**config.mk**
```make
export PLATFORM = ihp-sg13g2
export DESIGN_NAME = decoder
export DESIGN_NICKNAME = d
export VERILOG_FILES = /design/src/rtl/decoder.sv
export SDC_FILE = /design/constraint.sdc
export NUM_CORES = 1
export LEC_CHECK = 0
export BUFFER_PORTS_ARGS = -buffer_cell sg13g2_buf_4
export CORE_UTILIZATION = 48
export CTS_BUF_LIST = sg13g2_buf_4
export DETAILED_ROUTE_END_ITERATION = 12
export HOLD_SLACK_MARGIN = 0.08
export PLACE_DENSITY = 0.71
export SYNTH_ARGS = -nofsm -noshare
export SYNTH_HDL_FRONTEND = slang
export SYNTH_SLANG_ARGS = --single-unit
```
**constraint.sdc**
```tcl
create_clock -name clock -period 1.45 [get_ports clock]
set_input_delay 0.2175 -clock clock [delete_from_list [all_inputs] [get_ports clock]]
set_output_delay 0.2175 -clock clock [all_outputs]
set_load 0.01 [all_outputs]
```
**src/rtl/decoder.sv**
```systemverilog
// decoder: LightIO optical link receiver, recovers one word per frame with irq/error flags
module decoder #(
  parameter int FRAME_SIZE = 16,
  parameter int BIT_CYCLES = 8
) (
  input  logic                  clock,
  input  logic                  reset,
  input  logic                  sensor,
  input  logic                  ack,
  output logic [FRAME_SIZE-1:0] data,
  output logic                  irq,
  output logic                  frame_error,
  output logic                  overrun,
  output logic                  busy
);
  localparam int CW = $clog2(BIT_CYCLES);
  localparam int IW = $clog2(FRAME_SIZE + 1);
  localparam logic [CW-1:0] HALF = CW'(BIT_CYCLES / 2 - 1);
  localparam logic [CW-1:0] LAST = CW'(BIT_CYCLES - 1);
  localparam logic [IW-1:0] LAST_BIT = IW'(FRAME_SIZE - 1);

  typedef enum logic [1:0] {IDLE, START, DATA, STOP} state_t;

  state_t                state;
  logic [1:0]            sync;
  logic                  s, s_prev;
  logic [CW-1:0]         cnt;
  logic [IW-1:0]         idx;
  logic [FRAME_SIZE-1:0] shift;
  logic                  good, bad;

  assign s = sync[1];

  // two-flop synchronizer plus one-cycle history for rising-edge detection
  always_ff @(posedge clock or posedge reset)
    if (reset) begin
      sync   <= '0;
      s_prev <= 1'b0;
    end else begin
      sync   <= {sync[0], sensor};
      s_prev <= s;
    end

  // frame FSM: samples mid-bit, shifts MSB-first, flags stop-bit outcome for one cycle
  always_ff @(posedge clock or posedge reset)
    if (reset) begin
      state <= IDLE;
      busy  <= 1'b0;
      cnt   <= '0;
      idx   <= '0;
      shift <= '0;
      good  <= 1'b0;
      bad   <= 1'b0;
    end else begin
      good <= 1'b0;
      bad  <= 1'b0;
      case (state)
        IDLE:
          if (s && !s_prev) begin
            state <= START;
            busy  <= 1'b1;
            cnt   <= '0;
          end
        START:
          if (cnt == HALF) begin
            cnt   <= '0;
            idx   <= '0;
            state <= s ? DATA : IDLE;
            busy  <= s;
          end else cnt <= cnt + 1'b1;
        DATA:
          if (cnt == LAST) begin
            cnt   <= '0;
            shift <= {shift[FRAME_SIZE-2:0], s};
            idx   <= idx + 1'b1;
            if (idx == LAST_BIT) state <= STOP;
          end else cnt <= cnt + 1'b1;
        STOP:
          if (cnt == LAST) begin
            cnt   <= '0;
            state <= IDLE;
            busy  <= 1'b0;
            good  <= !s;
            bad   <= s;
          end else cnt <= cnt + 1'b1;
      endcase
    end

  // host-facing outputs update the edge after the stop sample; ack wins over setting overrun
  always_ff @(posedge clock or posedge reset)
    if (reset) begin
      data        <= '0;
      irq         <= 1'b0;
      frame_error <= 1'b0;
      overrun     <= 1'b0;
    end else begin
      frame_error <= bad;
      data        <= good ? shift : data;
      irq         <= good | (irq & ~ack);
      overrun     <= ~ack & (overrun | (good & irq));
    end
endmodule

```
==> flow_summary.json, run 1 <==
{
  "status": "finished clean",
  "syn_avg_cell_area_sq_um": 24.5,
  "io_pins": 24,
  "slew_violations": 0,
  "synthTopCellsByArea": "dfrbpq_1, mux2_1, o21ai_1, nor2_1, nand2_1",
  "drtAntennaViolNets": 0,
  "critPathMaxStageDelay_ns": 0.26,
  "post_cts.repair.setup_buffers": 0,
  "drc": 0,
  "syn_inst": 151,
  "drive_above_1_share_pct": 20.9,
  "fanout_violations": 0,
  "tap-cell-count": 0,
  "ys_seq_area_share_pct": 67.4,
  "cts.sinks": 51,
  "worst_pin_slew_ns": 0.338,
  "p_leak_nw": 218,
  "numCtsBuffers": 9,
  "fin_nets": 197,
  "yosysWarningCount": 1,
  "fin_skew_ns": 0.00785,
  "dp.cells": 181,
  "num_vias": 1220,
  "power.share.combinational_pct": 11.4,
  "drv_cap": 0,
  "clock_latency_ns": 0.23,
  "p_seq_share_pct": 71.3,
  "hold_class": "input port to flip-flop",
  "die_x_um": 123,
  "place_congestion": 0.464,
  "rsz0062_at_grt": "no",
  "core_area_sq_um": 7260,
  "clockRootBuffer": "buf_4",
  "die_h_um": 123,
  "mostFrequentLayoutCell": "dfrbpq_1",
  "cp_cell_sequence": "nand3b_1 -> nor2_2 -> buf_2 -> or2_1 -> o21ai_1",
  "grt_max_degree": 9,
  "grt_antenna_before_repair": 0,
  "via_per_inst": 6.22,
  "routed_wl_um": 4990,
  "setup_violations": 0,
  "p_clk_share_pct": 17.4,
  "synth_top_area_cell": "dfrbpq_1",
  "fin_cells": 196,
  "cts_tree": "built",
  "fp.dieArea_sq_um": 15100,
  "dp_hpwl_um": 3850,
  "first_pass_iters": 4,
  "synthDistinctLibCells": 26,
  "p_int_w": 0.00249,
  "cp_data_required_time_ns": 1.56,
  "crit_fanout": 8,
  "start_util_pct": 51.0,
  "syn_area_sq_um": 3710,
  "synth_fp_nets": 155,
  "antenna_cells": 0,
  "tns_ns": 0,
  "vdd_drop_max_mv": 4.63,
  "final_cell_mix": "dfrbpq_1, mux2_1, buf_4",
  "period_minus_slack_ns": 1.13,
  "slew_headroom_pct": 86.5,
  "drtIter0Drc": 53,
  "timing.fmax_mhz": 885,
  "critical_path_arrival_ns": 1.24,
  "clk_pin_slew_worst_paths_ns": 0.05,
  "ys_ff_latch": 51,
  "area_growth_syn_to_layout_pct": 14.7,
  "worstSetupEndpointType": "flip-flop",
  "clock_path_buffers": 2,
  "swShare_pct": 18.5,
  "critical_path_class": "flip-flop to flip-flop",
  "grt_usage_pct": 4.95,
  "port_buffers": 23,
  "yosysTopAreaCellShare_pct": 67.4,
  "hold_viol_final": 0,
  "cp_slowest_cell": "dfrbpq_1",
  "wire_per_inst_um": 25.5,
  "htree_levels": 3,
  "grt_pass1_wl_um": 8400,
  "cellPowerDensity_nw_per_um2": 719,
  "num_rows": 22,
  "grt_pass1_vias": 1291,
  "finalCritPeriodShare_pct": 77.9,
  "switching_power_w": 0.000566,
  "worstSetupStartpointType": "flip-flop",
  "grt-ovfl-total": 0
}
[area by class of cell]
cell class | instances | area [sq um]
clock inverter | 5 | 27.2
fill | 350 | 3010
multi-input combinational | 87 | 1100
timing repair buffer | 36 | 450
clock buffer | 9 | 131
sequential | 51 | 2500
inverter | 8 | 43.5
[power by group through the flow]
stage / combinational (W) / clock, W / sequential [W]
5_1_grt: 0.000387 / 0.000593 / 0.00219
6_report: 0.000347 / 0.000531 / 0.00218
3_3_place_gp: 0.000317 / 0 / 0.00220
4_1_cts: 0.000348 / 0.000549 / 0.00218
3_5_place_dp: 0.000344 / 0 / 0.00221
2_1_floorplan: 0.000274 / 0 / 0.00219
[synth_stat cells (all sizes together)]
library cell / instances
nand3: 3
a22oi: 2
nor2: 12
mux2: 33
nand2b: 1
nor2b: 2
xnor2: 3
xor2: 1
and4: 1
or2: 1
nand3b: 1
o21ai: 9
dfrbpq: 51
nor3: 3
a21o: 1
nand2: 8
and2: 2
inv: 8
buf: 5
nand4: 2
a21oi: 2
[state kept, by name, indices dropped and copies added, names as in the netlist, 2 cells and up]
register  cells
cnt           3
data         16
idx           5
shift        16
state         2
sync          2
[path summary, 6_finish.rpt]
| kind | depth (start not counted) | end | slack [ns] | from |
|---|---|---|---|---|
| min reg2reg | 0 | frame_error | 0.19 | bad |
| min | 2 | overrun | 0.12 | ack |
| min in group asynchronous | 2 | shift[1] | 0.31 | reset |
| max reg2reg | 5 | idx[0] | 0.32 | state[1] |
| max in group asynchronous | 4 | cnt[2] | 0.76 | reset |
| max | 5 | idx[0] | 0.32 | state[1] |
[stage by stage]
stage / hold WS [ns] / power [W] / utilization (%) / setup WS, ns / instance area (sq um)
3_3_place_gp: 0.185 / 0.00251 / 56.1 / 0.373 / 4080
2_1_floorplan: 0.184 / 0.00246 / - / 0.132 / 3710
3_5_place_dp: 0.189 / 0.00255 / 56.1 / 0.338 / 4080
4_1_cts: 0.116 / 0.00307 / 58.5 / 0.327 / 4250
6_report: 0.125 / 0.00306 / 58.5 / 0.320 / 4250
5_1_grt: 0.108 / 0.00317 / 58.5 / 0.217 / 4250
[cells by family after synthesis]
group	after synthesis	share of synthesized area [%]
buf+inv	13	2.89
mux	33	16.2
simple gates	36	8.37
xor+xnor	4	1.57
flops	51	67.4
compound gates	14	3.62
[critical path, delay by kind of cell (launching register included)]
family                 cells  cell delay, ns
DFF                        1            0.26
buffers and inverters      1            0.18
and+or+nand+nor            3            0.50
AOI/OAI and AO/OA          1            0.07
[layer usage]
metal	wire, um	track usage (%)
Metal2	2790	13.6
Metal3	2030	6.91
Metal4	163	0.184
Metal5	0	0
[timing repair]
action,4_1_cts,5_1_grt
hold buffers,1,0
gates resized for setup,0,0
endpoints found under the hold margin,1,0
Power figures use the tool's default switching activity.
==> run 2: changes to the inputs <==
clock period = 1.12 ns   (was 1.45 ns; I/O delays follow)
==> flow_summary.json, run 2 (synthesis results as in run 1) <==
{
  "status": "finished clean",
  "switching_power_w": 0.000724,
  "area_growth_syn_to_layout_pct": 16.4,
  "p_clk_share_pct": 17.2,
  "num_vias": 1195,
  "cts_tree": "built",
  "numCtsBuffers": 9,
  "num_rows": 22,
  "dp_hpwl_um": 3630,
  "cellPowerDensity_nw_per_um2": 917,
  "drtIter0Drc": 79,
  "p_seq_share_pct": 71.0,
  "period_minus_slack_ns": 1.04,
  "rsz0062_at_grt": "no",
  "clk_pin_slew_worst_paths_ns": 0.05,
  "reg.largest.list": "data x16, shift x16, idx x5",
  "setup_violations": 0,
  "grt_pass1_wl_um": 8210,
  "wire_per_inst_um": 24.2,
  "clock_path_buffers": 2,
  "grt_usage_pct": 4.84,
  "worstSetupStartpointType": "flip-flop",
  "p_int_w": 0.00324,
  "worst_pin_slew_ns": 0.275,
  "finalPower_w": 0.00396,
  "mostFrequentLayoutCell": "dfrbpq_1",
  "finalCritPeriodShare_pct": 93.1,
  "cp_cell_sequence": "nand3b_1 -> nor2_2 -> buf_2 -> mux2_1",
  "timing.fmax_mhz": 960,
  "cts.sinks": 51,
  "fin_nets": 204,
  "drc": 0,
  "worstSetupEndpointType": "flip-flop",
  "clock_latency_ns": 0.23,
  "core_area_sq_um": 7260,
  "cp_slowest_cell": "dfrbpq_1",
  "place_congestion": 0.458,
  "die_x_um": 123,
  "htree_levels": 3,
  "start_util_pct": 51.0,
  "slew_violations": 0,
  "hold_class": "input port to asynchronous set/reset pin",
  "fin_skew_ns": 0.00293,
  "vdd_drop_max_mv": 6.36,
  "cp_data_required_time_ns": 1.24,
  "hold_viol_final": 0,
  "swShare_pct": 18.3,
  "drtAntennaViolNets": 0,
  "final_cell_mix": "dfrbpq_1, mux2_1, buf_4",
  "drive_above_1_share_pct": 20.2,
  "dp.cells": 185,
  "port_buffers": 23,
  "clockRootBuffer": "buf_4",
  "critical_path_class": "flip-flop to flip-flop",
  "first_pass_iters": 4,
  "routed_wl_um": 4910,
  "fin_cells": 203,
  "fp.dieArea_sq_um": 15100,
  "grt_max_degree": 9,
  "grt-ovfl-total": 0,
  "antenna_cells": 0,
  "p_leak_nw": 213,
  "drv_cap": 0,
  "tns_ns": 0,
  "fanout_violations": 0,
  "die_h_um": 123,
  "slew_headroom_pct": 89.0,
  "fin_util_pct": 59.4,
  "via_per_inst": 5.89,
  "grt_antenna_before_repair": 0,
  "crit_fanout": 8,
  "tap-cell-count": 0,
  "critical_path_arrival_ns": 1.16,
  "io_pins": 24,
  "grt_pass1_vias": 1310,
  "critPathMaxStageDelay_ns": 0.23,
  "power.share.combinational_pct": 11.7
}
[run 2: cell types whose count changed in the layout (fill, tap and decap cells not counted), sizes merged]
cell / previous run / this run
buf: 44 / 50
dlygate4sd3: 1 / 2
[run 2: timing repair]
item	CTS	global route
setup buffers	0	2
hold buffers	2	0
setup endpoints to repair	0	9
endpoints found under the hold margin	2	0
gates resized for setup	0	1
[run 2: final cells by class]
type / count / area, sq um
clock buffer: 9 / 131
clock inverter: 5 / 27.2
fill: 355 / 2950
inverter: 8 / 45.4
multi-input combinational: 87 / 1100
sequential: 51 / 2500
timing repair buffer: 43 / 513
[run 2: path summary, 6_finish.rpt]
check	from	endpoint	cells after the start	slack, ns
min	reset	data[3]	2	0.19
max	state[0]	shift[7]	4	0.08
max reg2reg	state[0]	shift[7]	4	0.08
min reg2reg	sync[0]	sync[1]	0	0.20
min in group clock	sync[0]	sync[1]	0	0.20
max in group asynchronous	reset	state[0]	4	0.59
[run 2: routing by layer]
| metal | track usage, % | up-vias | wire [um] | part of all wire [%] |
|---|---|---|---|---|
| Metal5 | 0 | - | 0 | 0 |
| Metal4 | 0.0614 | 0 | 27 | 0.55 |
| Metal3 | 6.70 | 12 | 1980 | 40 |
| Metal2 | 13.5 | 524 | 2900 | 59 |
| Metal1 | - | 659 | - | - |
[run 2: through the flow]
stage | hold WS, ns | area [sq um] | setup WS [ns]
finish | 0.194 | 4320 | 0.0778
global route | 0.178 | 4320 | 0.0192
CTS | 0.185 | 4300 | 0.0641
detailed placement | 0.186 | 4110 | 0.0795
global placement | 0.185 | 4110 | 0.127
floorplan | 0.184 | 3710 | 0.205
[run 2: critical path, delay by kind of cell, from the launching register on]
kind / cells / cell delay (ns)
simple gates: 2 / 0.35
buf+inv: 1 / 0.18
flops: 1 / 0.23
mux: 1 / 0.18
[run 2: power groups by stage]
stage                     registers, W  clock network (W)  logic [W]
after global routing           0.00282           0.000785   0.000513
after CTS                      0.00281           0.000708   0.000458
after global placement         0.00283                  0   0.000433
final                          0.00281           0.000683   0.000465
after floorplan                0.00283                  0   0.000355
after detailed placement       0.00284                  0   0.000452
==> run 3: changes to the inputs <==
BUFFER_PORTS_ARGS = -buffer_cell sg13g2_buf_2   (was -buffer_cell sg13g2_buf_4)
==> flow_summary.json, run 3 (synthesis results as in run 1) <==
{
  "drv_cap": 0,
  "wl_metal4_um": 55,
  "place_congestion": 0.460,
  "grt_max_degree": 9,
  "slew_headroom_pct": 89.0,
  "setup_violations": 0,
  "start_util_pct": 51.0,
  "port_buffers": 23,
  "cts_resized": 0,
  "io_pins": 24,
  "grt_usage_pct": 5.09,
  "numCtsBuffers": 9,
  "htree_levels": 3,
  "wl_metal3_um": 1990,
  "cp_cell_sequence": "nand3b_1 -> nor2_2 -> buf_1 -> mux2_1",
  "num_rows": 22,
  "cts.sinks": 51,
  "reg.largest.list": "data x16, shift x16, idx x5",
  "num_vias": 1186,
  "clockRootBuffer": "buf_4",
  "dp_hpwl_um": 3790,
  "vdd_drop_max_mv": 9.30,
  "fp.dieArea_sq_um": 15100,
  "worstSetupEndpointType": "flip-flop",
  "core_area_sq_um": 7260,
  "grt_pass1_wl_um": 8470,
  "area_growth_syn_to_layout_pct": 13.3,
  "routed_wl_um": 5120,
  "final_cell_mix": "dfrbpq_1, mux2_1, buf_2",
  "grt-ovfl-total": 0,
  "finalCritPeriodShare_pct": 89.5,
  "critical_path_class": "flip-flop to flip-flop",
  "drc": 0,
  "drive_above_1_share_pct": 20.2,
  "critPathMaxStageDelay_ns": 0.22,
  "slew_violations": 0,
  "drtAntennaViolNets": 0,
  "cp_slowest_cell": "dfrbpq_1",
  "final_cell_area_sq_um": 4200,
  "grt_antenna_before_repair": 0,
  "drtIter0Drc": 60,
  "worst_pin_slew_ns": 0.276,
  "rsz0062_at_grt": "no",
  "antenna_cells": 0,
  "wire_per_inst_um": 25.2,
  "mostFrequentLayoutCell": "dfrbpq_1",
  "wl_metal2_um": 3070,
  "clk_pin_slew_worst_paths_ns": 0.05,
  "first_pass_iters": 4,
  "critPathTopFamily": "simple AND/OR/NAND/NOR gates",
  "grt_pass1_vias": 1302,
  "worstSetupStartpointType": "flip-flop",
  "cts_tree": "built",
  "status": "finished clean",
  "hold_viol_final": 0,
  "cp_data_required_time_ns": 1.23,
  "path_buf_inv": 1,
  "die_h_um": 123,
  "critical_path_arrival_ns": 1.12,
  "clock_path_buffers": 2,
  "hold_class": "input port to asynchronous set/reset pin",
  "clock_latency_ns": 0.23,
  "tap-cell-count": 0,
  "fanout_violations": 0,
  "period_minus_slack_ns": 1.00,
  "via_per_inst": 5.84,
  "crit_fanout": 7,
  "timing.fmax_mhz": 998,
  "fin_skew_ns": 0.00264,
  "fin_nets": 204,
  "r2r_setup_slack_ns": 0.12,
  "p_leak_nw": 214,
  "dpl_cell_area_sq_um": 4000,
  "tns_ns": 0,
  "die_x_um": 123,
  "cellPowerDensity_nw_per_um2": 942
}
run 3: stage by stage:
stage / hold WS [ns] / total power, W / utilization [%] / instances / worst slack [ns]
CTS: 0.192 / 0.00397 / 57.7 / 202 / 0.0857
detailed placement: 0.184 / 0.00329 / 55.1 / 186 / 0.0949
finish: 0.197 / 0.00396 / 57.8 / 203 / 0.118
floorplan: 0.184 / 0.00318 / - / 151 / 0.205
global placement: 0.188 / 0.00326 / 55.1 / 186 / 0.127
global route: 0.183 / 0.00412 / 57.8 / 203 / 0.0304
run 3: area by class of cell:
| class | instances | area, sq um |
|---|---|---|
| repair buffers | 43 | 397 |
| multi-input cells | 87 | 1100 |
| clock inverters | 5 | 27.2 |
| inverters | 8 | 45.4 |
| flip-flops and latches | 51 | 2500 |
| fillers | 370 | 3060 |
| clock buffers | 9 | 131 |
run 3: power breakdown:
part / total (W) / internal (W) / switching (W)
logic: 0.000465 / 0.000216 / 0.000249
clock network: 0.000688 / 0.000309 / 0.000378
registers: 0.00280 / 0.00270 / 0.0000989
run 3: worst register-to-register path, stage delays in order, from the launching register on:
cell and delay, ns:
dfrbpq_1 0.22, nand3b_1 0.15, nor2_2 0.15, buf_1 0.18
mux2_1 0.19
run 3: per-layer routing:
metal   vias to the layer above  global-route usage, %  share of wire [%]
Metal5                        -                      0                  0
Metal4                        0                 0.0921                1.1
Metal3                       15                   7.19                 39
Metal2                      514                   14.0                 60
Metal1                      657                      -                  -
run 3: worst paths after layout:
kind / start / end / depth (start not counted)
max reg2reg: state[0] / shift[13] / 4
max in group asynchronous: reset / state[1] / 3
min reg2reg: sync[0] / sync[1] / 0
min: reset / data[2] / 2
min in group clock: sync[0] / sync[1] / 0
max: state[0] / shift[13] / 4
run 3: timing repair:
item,in CTS,in global routing
endpoints found under the setup margin,0,17
setup buffers,0,1
hold buffers,2,0
endpoints found under the hold margin,2,0
